==> src/rtl/fetch_unit.sv <==
// ============================================================================
// Module      : fetch_unit
// Description : rv32 instruction-fetch stage. It owns the PC, issues reads to
//               a 1-cycle synchronous ROM and buffers {pc, instr} pairs in a
//               credit-controlled queue toward IF/ID. A redirect flushes the
//               queue and any in-flight fetch.
// Revision    : 1.0 - initial release
// ============================================================================
`default_nettype none

module fetch_unit #(
    parameter int                ADDR_W   = 32,
    parameter int                INSTR_W  = 32,
    parameter logic [ADDR_W-1:0] RESET_PC = '0,
    parameter int                DEPTH    = 4
) (
    input  logic                       clk_i_FU,
    input  logic                       reset_i_FU,
    output logic [ADDR_W-1:0]          pc_addr_o_FU,
    output logic                       chip_enable_o_FU,
    input  logic [INSTR_W-1:0]         instr_i_FU,
    input  logic                       redirect_i_FU,
    input  logic [ADDR_W-1:0]          redirect_pc_i_FU,
    output logic [INSTR_W-1:0]         instr_o_FU,
    output logic [ADDR_W-1:0]          pc_o_FU,
    output logic                       valid_o_FU,
    input  logic                       ready_i_FU,
    output logic [$clog2(DEPTH):0]     count_o_FU
);

    localparam int c_PTR_W = $clog2(DEPTH);
    localparam int c_CNT_W = c_PTR_W + 1;

    logic [ADDR_W-1:0]  r_pc;
    logic [ADDR_W-1:0]  r_rpc;
    logic               r_inflight;
    logic [c_CNT_W-1:0] r_count;
    logic [c_PTR_W-1:0] r_wptr;
    logic [c_PTR_W-1:0] r_rptr;

    logic [INSTR_W-1:0] r_mem_instr [DEPTH];
    logic [ADDR_W-1:0]  r_mem_pc    [DEPTH];

    logic [c_CNT_W-1:0] w_occupancy;
    logic               w_issue;
    logic               w_valid;
    logic               w_push;
    logic               w_pop;

    // Occupancy counts the in-flight read so a returning response always has a slot.
    assign w_occupancy = r_count + c_CNT_W'(r_inflight);
    assign w_issue     = !reset_i_FU && !redirect_i_FU && (w_occupancy < c_CNT_W'(DEPTH));
    assign w_valid     = (r_count != '0);
    assign w_push      = r_inflight && !redirect_i_FU;
    assign w_pop       = w_valid && ready_i_FU && !redirect_i_FU;

    assign pc_addr_o_FU     = r_pc;
    assign chip_enable_o_FU = w_issue;
    assign valid_o_FU       = w_valid;
    assign count_o_FU       = r_count;
    assign instr_o_FU       = w_valid ? r_mem_instr[r_rptr] : '0;
    assign pc_o_FU          = w_valid ? r_mem_pc[r_rptr]    : '0;

    always_ff @(posedge clk_i_FU or posedge reset_i_FU) begin
        if (reset_i_FU) begin
            r_pc       <= RESET_PC;
            r_rpc      <= '0;
            r_inflight <= 1'b0;
            r_count    <= '0;
            r_wptr     <= '0;
            r_rptr     <= '0;
        end else if (redirect_i_FU) begin
            r_pc       <= {redirect_pc_i_FU[ADDR_W-1:2], 2'b00};
            r_inflight <= 1'b0;
            r_count    <= '0;
            r_wptr     <= '0;
            r_rptr     <= '0;
        end else begin
            r_inflight <= w_issue;
            if (w_issue) begin
                r_pc  <= r_pc + ADDR_W'(4);
                r_rpc <= r_pc;
            end
            if (w_push) begin
                r_wptr <= r_wptr + c_PTR_W'(1);
            end
            if (w_pop) begin
                r_rptr <= r_rptr + c_PTR_W'(1);
            end
            if (w_push && !w_pop) begin
                r_count <= r_count + c_CNT_W'(1);
            end else if (w_pop && !w_push) begin
                r_count <= r_count - c_CNT_W'(1);
            end
        end
    end

    // Queue storage is intentionally left uninitialised; outputs are gated by valid.
    always_ff @(posedge clk_i_FU) begin
        if (!reset_i_FU && w_push) begin
            r_mem_instr[r_wptr] <= instr_i_FU;
            r_mem_pc[r_wptr]    <= r_rpc;
        end
    end

endmodule

`default_nettype wire

==> config.mk <==
export PLATFORM = ihp-sg13g2
export DESIGN_NAME = fetch_unit
export DESIGN_NICKNAME = d
export VERILOG_FILES = /design/src/rtl/fetch_unit.sv
export SDC_FILE = /design/constraint.sdc
export NUM_CORES = 1
export LEC_CHECK = 0
export BUFFER_PORTS_ARGS = -buffer_cell sg13g2_buf_4
export CORE_UTILIZATION = 40
export CTS_BUF_LIST = sg13g2_buf_4 sg13g2_buf_8 sg13g2_buf_16
export CTS_CLUSTER_SIZE = 5
export DETAILED_ROUTE_END_ITERATION = 10
export SLEW_MARGIN = 0
export SYNTH_ARGS = -nofsm -noshare
export SYNTH_HDL_FRONTEND = slang
export SYNTH_SLANG_ARGS = --single-unit
==> constraint.sdc <==
create_clock -name clk_i_FU -period 1.85 [get_ports clk_i_FU]
set_input_delay 0.2775 -clock clk_i_FU [delete_from_list [all_inputs] [get_ports clk_i_FU]]
set_output_delay 0.2775 -clock clk_i_FU [all_outputs]
set_load 0.03 [all_outputs]
==> results of run 1 <==
[cell families after synthesis]
kind of cell	count (synthesis)	share of synthesized area
other	2	0.000548
muxes	337	0.278
DFF	316	0.584
AOI/OAI and AO/OA	42	0.0147
and+or+nand+nor	208	0.0740
xor gates and xnor gates	26	0.0142
buffers and inverters	92	0.0345
[per-stage QoR]
stage | worst slack, ns | power, mW | std cells | cell area [um^2]
finish | 0.112 | 22.2 | 1561 | 34500
global route | 0.00379 | 22.8 | 1561 | 34500
CTS | 0.0267 | 22.3 | 1560 | 34500
detailed placement | 0.335 | 13.4 | 1477 | 30800
global placement | 0.356 | 13.4 | 1477 | 30800
floorplan | 0.442 | 12.5 | 1273 | 28300
[final cells by class]
cell class	count	area [um^2]
Timing Repair Buffer	287	3390
Fill cell	3324	30500
Inverter	10	56.2
Multi-Input combinational cell	613	10100
Clock inverter	1	5.44
Clock buffer	82	3680
Tie cell	252	1830
Sequential cell	316	15500
[Yosys cell counts (10+ instances only)]
cell and count:
buf_1 28, buf_2 41, inv_1 10, nor2_1 15, mux2_1 274, mux4_1 62
dfrbpq_1 316, and2_1 66, nand3_1 15, nand2_1 46, xnor2_1 19, o21ai_1 33
[registers in the layout, summed over array words and instances, names as in the netlist]
| signal | flops |
|---|---|
| r_mem_instr | 128 |
| r_mem_pc | 120 |
| pc_addr_o_FU | 30 |
| r_rpc | 30 |
| count_o_FU | 3 |
| r_rptr | 2 |
| r_wptr | 2 |
| r_inflight | 1 |
[repair_timing]
item | 4_1_cts | 5_1_grt
gates resized for setup | 1 | 5
setup endpoints to repair | 2 | 22
pin swaps | 0 | 0
setup buffers | 0 | 1
[worst max-delay path, stage by stage, from the launching register on]
cell	delay [ns]
dfrbpq_1	0.20
buf_4	0.16
buf_2	0.24
mux4_1	0.30
and2_1	0.09
buf_4	0.09
[power breakdown]
part | switching (mW) | internal [mW] | total, mW
clock network | 2.51 | 6.34 | 8.85
logic | 1.00 | 1.40 | 2.41
registers | 0.411 | 10.5 | 10.9
[layer usage]
layer,GRT usage,vias up,part of all wire
Metal5,0,-,0
Metal2,0.182,4141,0.53
Metal1,-,4859,-
Metal3,0.129,85,0.46
Metal4,0.000951,0,0.015
[final timing paths]
check,from,to,slack [ns]
setup / recovery,r_rptr[0]$_DFFE_PP0P_,instr_o_FU[8],0.11
hold / removal,redirect_pc_i_FU[12],pc_addr_o_FU[12]$_DFFE_PP0P_,0.05
setup reg to reg,pc_addr_o_FU[3]$_DFFE_PP0P_,pc_addr_o_FU[21]$_DFFE_PP0P_,0.28
hold reg to reg,r_mem_instr[2][20]$_DFFE_PP_,r_mem_instr[2][20]$_DFFE_PP_,0.31
max in group asynchronous,reset_i_FU,pc_addr_o_FU[27]$_DFFE_PP0P_,1.11
min in group asynchronous,reset_i_FU,r_rpc[20]$_DFFE_PP0P_,0.27
==> metrics.txt, run 1 <==
initial antenna violation count 0; Root Driver buf_8; most common cell after layout, fill and taps aside dfrbpq_1; Metal3 wire length 22,700 um; Remaining Overflow, GRT 0; Bufs on Longest Clock Path 3; CP Capture Type output pin; Post-DRT Antenna Nets 0; WHS 0.0526 ns; worst slew pin tran 0.301 ns; IO Count 169; Initial Util 0.407; n_taps 0; routed vias/inst approximately 5.8; Setup violations, final 0; PwrDens between 600 and 700 nW/um^2; fin crit share 0.939; Max transition margin 0.880; failing checks fanout limit; Metal4 WL post-DR 765 um; worst skew pair latency between 0.3 and 0.4 ns; Post-Syn Area roughly 26,000 um^2; critical path required time 1.57 ns; max-fanout violation count 1; die area between 80,000 and 90,000 um^2; DRC 0; DR iter-0 viols 371; proportion of layout cells with a drive suffix above 1 0.183; syn_area_per_cell 25.9 um^2; DIE HEIGHT 292 um; crit start category flop; layout net count 1,629; fmax 575 MHz; WL/cell 31.8 um; Fin. Hold Viols 0; cts hold-fix bufs 0; PortBufs ~160; largest area contributor in the netlist dfrbpq_1; GPL Wtd Cong around 0.54; WHS Path Cells 3; drt pass-1 iters 5; main flop type after synthesis dfrbpq_1; largest net degree at the start of global routing 17; ant diodes 0; vias in the first global route 10.1k; detailed placement HPWL 37,400 um; CORE AREA 65,000 um^2; Clock Sinks between 300 and 400; Crit Path Category reg -> out; Leak Pwr 2200 nW; final worst path period need between 1.5 and 2 ns; Register-to-Register Path Depth 8; Final Util 0.531; Hold/Removal Path Class in -> reg; Layout area overhead 30.3%; Synth area leaders dfrbpq_1 58%, mux2_1 19%, mux4_1 8.9%, and2_1 2.3%, buf_2 1.4%; Max IR drop VDD 8.78 mV; setup TNS 0 ns; via count slightly above 9k; Crit Path Max Fanout 8; TritonCTS buffer count 81; post-synthesis sequential area ratio 0.584; clk_skew between 0.01 and 0.015 ns; number of H-tree levels 4; Yosys reg bits 316; GRT Total Usage 0.0769; most frequent cells in the layout 315 x dfrbpq_1, 274 x mux2_1, 248 x tiehi; Metal2 WL 26,100 um; Slew Limit Fails 0; Yosys warnings 1; first-pass GRT wire length between 70,000 and 80,000 um; RSZ-0062 raised after global routing false; DIE WIDTH roughly 290 um; post-synthesis cell count 1,023; CTS tree done; Routed WL 49,600 um; status finished with violations; Data arrival, critical path 1.46 ns; max_cap viols 0; Synth top area share 0.584; Row Count 67; clock edge transition at the registers on the reported setup and hold paths 0.02 ns; synth unique cells 40
Power figures use the tool's default switching activity.
==> inputs of run 2 (changes only) <==
==> constraint.sdc (replaced) <==
create_clock -name clk_i_FU -period 2.2 [get_ports clk_i_FU]
set_input_delay 0.33 -clock clk_i_FU [delete_from_list [all_inputs] [get_ports clk_i_FU]]
set_output_delay 0.33 -clock clk_i_FU [all_outputs]
set_load 0.03 [all_outputs]
==> metrics.txt, run 2 (synthesized netlist as in run 1, its figures left out) <==
Hold Startpoint redirect_pc_i_FU[18]; Max transition margin 0.830 (-0.0504); fin area 34,400 um^2 (-0.42%); first-pass GRT wire length 74,900 um (-0.81%); status finished with violations; total power 18.6 mW (-16%); drt pass-1 iters 4 (-1); top flop regs r_mem_instr (128), r_mem_pc (120); crit start category flop; Post-CTS Setup Bufs 0 (unchanged); Cell Area, Placed 30,700 um^2 (-0.39%); Setup violations, final 0 (unchanged); Reg with most FFs r_mem_instr; GRT Total Usage 0.0761 (-0.000801); WHS Path Cells 3 (unchanged); Fin. Hold Viols 0 (unchanged); worst slew pin tran 0.427 ns (+0.126 ns); number of H-tree levels 4 (unchanged); fin crit share 0.911; Root Driver buf_8; Post-DRT Antenna Nets 0 (unchanged); Crit Path Max Fanout 8 (unchanged); fmax 499 MHz; layout net count 1,616 (-0.80%); vias in the first global route 9,984 (-0.72%); GPL Wtd Cong 0.545 (+0.26%); max reg flops 128 (unchanged); CORE AREA 65,000 um^2 (unchanged); post-CTS sizing 0 (-1); DIE HEIGHT 292 um (unchanged); RSZ-0062 raised after global routing false; Remaining Overflow, GRT 0 (unchanged); clk_skew 0.00416 ns (-0.00779 ns); Endpoint, Worst Hold pc_addr_o_FU[18]$_DFFE_PP0P_; RR Endpoint r_rpc[4]$_DFFE_PP0P_; PwrDens 542 nW/um^2 (-16%); die area 85,500 um^2 (unchanged); r2r startpoint r_inflight$_DFF_PP0_; max-fanout violation count 1 (unchanged); PortBufs 162 (unchanged); initial antenna violation count 0 (unchanged); via count 9,032 (-0.58%); final worst path period need 2.00 ns; DRC 0 (unchanged); WHS 0.102 ns (+0.0492 ns); DP Worst Slack 0.500 ns (+0.165 ns); most common cell after layout, fill and taps aside dfrbpq_1; CTS tree done; ant diodes 0 (unchanged); Row Count 67 (unchanged); DP Cell Count 1,465 (-0.81%); Initial Util 0.407 (unchanged); max_cap viols 0 (unchanged); n_taps 0 (unchanged); Clock Sinks 316 (unchanged); Max IR drop VDD 10.6 mV (+20%); Leak Pwr 2210 nW (+0.49%); DR iter-0 viols 315 (-15%); cts hold-fix bufs 0 (unchanged); Bufs on Longest Clock Path 3 (unchanged); area of the multi-input gates 10,100 um^2 (unchanged); routed vias/inst 5.83 (+0.25%); Final Util 0.529 (-0.00220); critical path required time 1.87 ns (+0.30 ns); IO Count 169 (unchanged); setup TNS 0 ns (unchanged); Data arrival, critical path 1.67 ns (+0.21 ns); proportion of layout cells with a drive suffix above 1 0.178 (-0.00493); Routed WL 49,400 um (-0.31%); TritonCTS buffer count 81 (unchanged); WL/cell 31.9 um (+0.52%); most frequent cells in the layout 316 x dfrbpq_1, 274 x mux2_1, 248 x tiehi; Hold/Removal Path Class in -> reg; Setup WS post-layout 0.195 ns (+0.0833 ns); Layout area overhead 29.8%; Crit Path Category reg -> out; Cell Count, Final, Fillers Out 1,548 (-0.83%); R2R Setup Slk 0.59 ns (+0.31 ns); Register-to-Register Path Depth 8 (unchanged); Slew Limit Fails 0 (unchanged); clock edge transition at the registers on the reported setup and hold paths 0.02 ns (about the same); DIE WIDTH 292 um (unchanged); FF/Latch Area 15,500 um^2 (about the same); worst skew pair latency 0.39 ns (about the same); # fillers 3,316 (-0.24%); CP Capture Type output pin; largest net degree at the start of global routing 17 (unchanged); failing checks fanout limit; detailed placement HPWL 37,100 um (-0.83%)
-- run 2: cell count changes in the layout (fill, tap and decap cells not counted), sizes merged --
cell  before  now
buf      369  356
-- run 2: area by class of cell --
cell class / instances / area share
Timing Repair Buffer: 274 / 0.0945
Sequential cell: 316 / 0.450
Clock buffer: 82 / 0.107
Multi-Input combinational cell: 613 / 0.293
Inverter: 10 / 0.00158
Clock inverter: 1 / 0.000158
Tie cell: 252 / 0.0532
-- run 2: per-layer routing --
metal	GRT usage	wire, um	up-vias
Metal5	0	0	-
Metal4	0	464	0
Metal3	0.129	23100	61
Metal2	0.180	25900	4155
Metal1	-	-	4816
-- run 2: worst max-delay path, stage by stage (launching register included) --
cell,delay (ns)
dfrbpq_1,0.35
buf_8,0.17
buf_1,0.27
mux4_1,0.31
and2_1,0.09
buf_4,0.09
-- run 2: worst max path at each step --
stage / startpoint / to / cells past startpoint
final: r_rptr[0]$_DFFE_PP0P_ / instr_o_FU[7] / 5
after global routing: r_rptr[0]$_DFFE_PP0P_ / instr_o_FU[7] / 5
after CTS: count_o_FU[2]$_DFFE_PP0P_ / pc_o_FU[16] / 6
after detailed placement: redirect_i_FU / r_mem_instr[3][29]$_DFFE_PP_ / 6
after global placement: count_o_FU[2]$_DFFE_PP0P_ / pc_o_FU[16] / 6
after floorplan: reset_i_FU / pc_addr_o_FU[13]$_DFFE_PP0P_ / 5
-- run 2: power by group --
group	internal [mW]	switching, mW
clock network	5.33	2.13
registers	8.82	0.354
logic	1.17	0.833
==> inputs of run 3 (changes only) <==
--- a/config.mk
+++ b/config.mk
@@ -6,10 +6,12 @@
 export NUM_CORES = 1
 export LEC_CHECK = 0
 export BUFFER_PORTS_ARGS = -buffer_cell sg13g2_buf_4
+export CORE_ASPECT_RATIO = 0.9
 export CORE_UTILIZATION = 40
 export CTS_BUF_LIST = sg13g2_buf_4 sg13g2_buf_8 sg13g2_buf_16
 export CTS_CLUSTER_SIZE = 5
 export DETAILED_ROUTE_END_ITERATION = 10
+export RECOVER_POWER = 100
 export SLEW_MARGIN = 0
 export SYNTH_ARGS = -nofsm -noshare
 export SYNTH_HDL_FRONTEND = slang
==> metrics.txt, run 3 (synthesized netlist as in run 1, its figures left out) <==
cts hold-fix bufs 0 (unchanged); via count 9,025 (-0.078%); DR iter-0 viols 288 (-8.6%); Reg with most FFs r_mem_instr; ant diodes 0 (unchanged); number of H-tree levels 4 (unchanged); layout net count 1,623 (+0.43%); most common cell after layout, fill and taps aside dfrbpq_1; RSZ-0062 raised after global routing false; TritonCTS buffer count 81 (unchanged); Initial Util 0.404 (-0.00283); Metal3 wire length 23,100 um (+0.12%); post-CTS sizing 0 (unchanged); Post-DRT Antenna Nets 0 (unchanged); die area 85,500 um^2 (about the same); top flop regs r_mem_instr (128), r_mem_pc (120); DP Cell Count 1,472 (+0.48%); first-pass GRT wire length 74,800 um (about the same); sw frac 0.178 (-0.000256); status finished with violations; Row Count 64 (-4.5%); Register-to-Register Path Depth 7 (-1); DIE HEIGHT 279 um (-4.5%); GPL Wtd Cong 0.543 (-0.37%); worst skew pair latency 0.39 ns (about the same); IO Count 169 (unchanged); vias in the first global route 10.1k (+0.76%); proportion of layout cells with a drive suffix above 1 0.117 (-0.0606); WHS Path Cells 3 (unchanged); Crit Path Category reg -> out; Post-CTS Setup Bufs 0 (unchanged); clk_skew 0.00472 ns (+0.000558 ns); most frequent cells in the layout 316 x dfrbpq_1, 275 x mux2_1, 248 x tiehi; DIE WIDTH 306 um (+4.8%); CP Cell Sequence buf_8, buf_1, mux4_1, and2_1, buf_1; R2R Setup Slk 0.45 ns (-0.14 ns); final worst path period need 2.04 ns (+0.0385 ns); Remaining Overflow, GRT 0 (unchanged); critical path required time 1.87 ns (about the same); max reg flops 128 (unchanged); Final Util 0.516 (-0.0130); Net Switching 3.29 mW (-0.90%); Setup violations, final 0 (unchanged); failing checks fanout limit; Crit Path Max Fanout 8 (unchanged); CP Capture Type output pin; max_cap viols 0 (unchanged); r2r startpoint count_o_FU[0]$_DFFE_PP0P_; Leak Pwr 2250 nW (+1.8%); routed vias/inst 5.80 (-0.53%); CORE AREA 65,500 um^2 (+0.70%); Cell Count, Final, Fillers Out 1,555 (+0.45%); GRT Total Usage 0.0756 (-0.000554); PwrDens 548 nW/um^2 (+1.0%); worst slew pin tran 0.433 ns (+0.00553 ns); Max IR drop VDD 6.19 mV (-41%); Metal2 WL 25,400 um (-1.8%); Max transition margin 0.827 (-0.00220); Hold/Removal Path Class in -> reg; WP buf/inv 3 (unchanged); Reg power frac 0.496 (+0.004); cell mode on critical path buf_1; combinational share of power 0.103 (-0.005); Hold Startpoint redirect_pc_i_FU[6]; WL/cell 31.6 um (-1.0%); Clock Sinks 316 (unchanged); crit start category flop; clock edge transition at the registers on the reported setup and hold paths 0.02 ns (about the same); largest net degree at the start of global routing 17 (unchanged); Routed WL 49,100 um (-0.56%); Clock Power Share 0.401 (about the same); Root Driver buf_8; CTS tree done; drt pass-1 iters 4 (unchanged); PortBufs 162 (unchanged); Fin. Hold Viols 0 (unchanged); Bufs on Longest Clock Path 3 (unchanged); fin crit share 0.929 (+0.0175); initial antenna violation count 0 (unchanged); Layout area overhead 27.5%; setup TNS 0 ns (unchanged); CP max stage cell dfrbpq_1; RR Endpoint pc_addr_o_FU[11]$_DFFE_PP0P_; Data arrival, critical path 1.71 ns (+0.04 ns); CP peak stage delay 0.33 ns (-0.02 ns); P_int 15.2 mW (-0.73%); Metal4 WL post-DR 594 um (+28%); delay-heaviest family, CP buffers and inverters; Slew Limit Fails 0 (unchanged); fmax 489 MHz (-1.9%); max-fanout violation count 1 (unchanged); n_taps 0 (unchanged); Endpoint, Worst Hold pc_addr_o_FU[6]$_DFFE_PP0P_; DRC 0 (unchanged); detailed placement HPWL 37,600 um (+1.4%)
==> run 3: through the flow <==
| step | setup WS, ns | hold slack, ns | cell area (um^2) | total power, mW |
|---|---|---|---|---|
| 2_1_floorplan | 0.171 | 0.292 | 28300 | 10.5 |
| 3_3_place_gp | 0.575 | 0.308 | 30700 | 11.3 |
| 3_5_place_dp | 0.556 | 0.309 | 30700 | 11.3 |
| 4_1_cts | 0.140 | 0.0648 | 34400 | 18.8 |
| 5_1_grt | 0.0302 | 0.0559 | 33800 | 19.0 |
| 6_report | 0.157 | 0.105 | 33800 | 18.5 |
==> run 3: cell type report <==
class	count	area (um^2)
Multi-Input combinational cell	613	10000
Fill cell	3427	31700
Timing Repair Buffer	281	2670
Clock buffer	82	3680
Tie cell	252	1830
Clock inverter	1	5.44
Inverter	10	54.4
Sequential cell	316	15500
==> run 3: worst max path at each step <==
stage                                startpoint                            to  slack [ns]  cells after the start
after floorplan                      reset_i_FU  pc_addr_o_FU[13]$_DFFE_PP0P_        0.17                      5
after global placement            redirect_i_FU  r_mem_instr[3][21]$_DFFE_PP_        0.58                      6
after detailed placement          redirect_i_FU  r_mem_instr[3][21]$_DFFE_PP_        0.56                      6
after CTS                 r_rptr[0]$_DFFE_PP0P_                    pc_o_FU[9]        0.14                      4
after global routing      r_rptr[1]$_DFFE_PP0P_                instr_o_FU[22]        0.03                      5
final                     r_rptr[0]$_DFFE_PP0P_                   pc_o_FU[27]        0.16                      5
==> run 3: power by group through the flow <==
stage / logic [mW] / registers (mW) / clock network, mW
5_1_grt: 2.07 / 9.26 / 7.72
4_1_cts: 2.07 / 9.20 / 7.49
2_1_floorplan: 1.39 / 9.14 / 0
3_5_place_dp: 2.05 / 9.25 / 0
3_3_place_gp: 2.03 / 9.22 / 0
6_report: 1.90 / 9.18 / 7.42
==> run 3: per-layer routing <==
metal	global-route usage	up-vias	share of wire
Metal5	0	-	0.00077
Metal4	0	6	0.012
Metal3	0.129	88	0.47
Metal2	0.178	4106	0.52
Metal1	-	4825	-
==> run 3: tightest hold or removal path: cells and delay by family <==
family	cells	cell delay (ns)
buffers and inverters	1	0.06
and+or+nand+nor	1	0.03
AOI/OAI and AO/OA	1	0.04
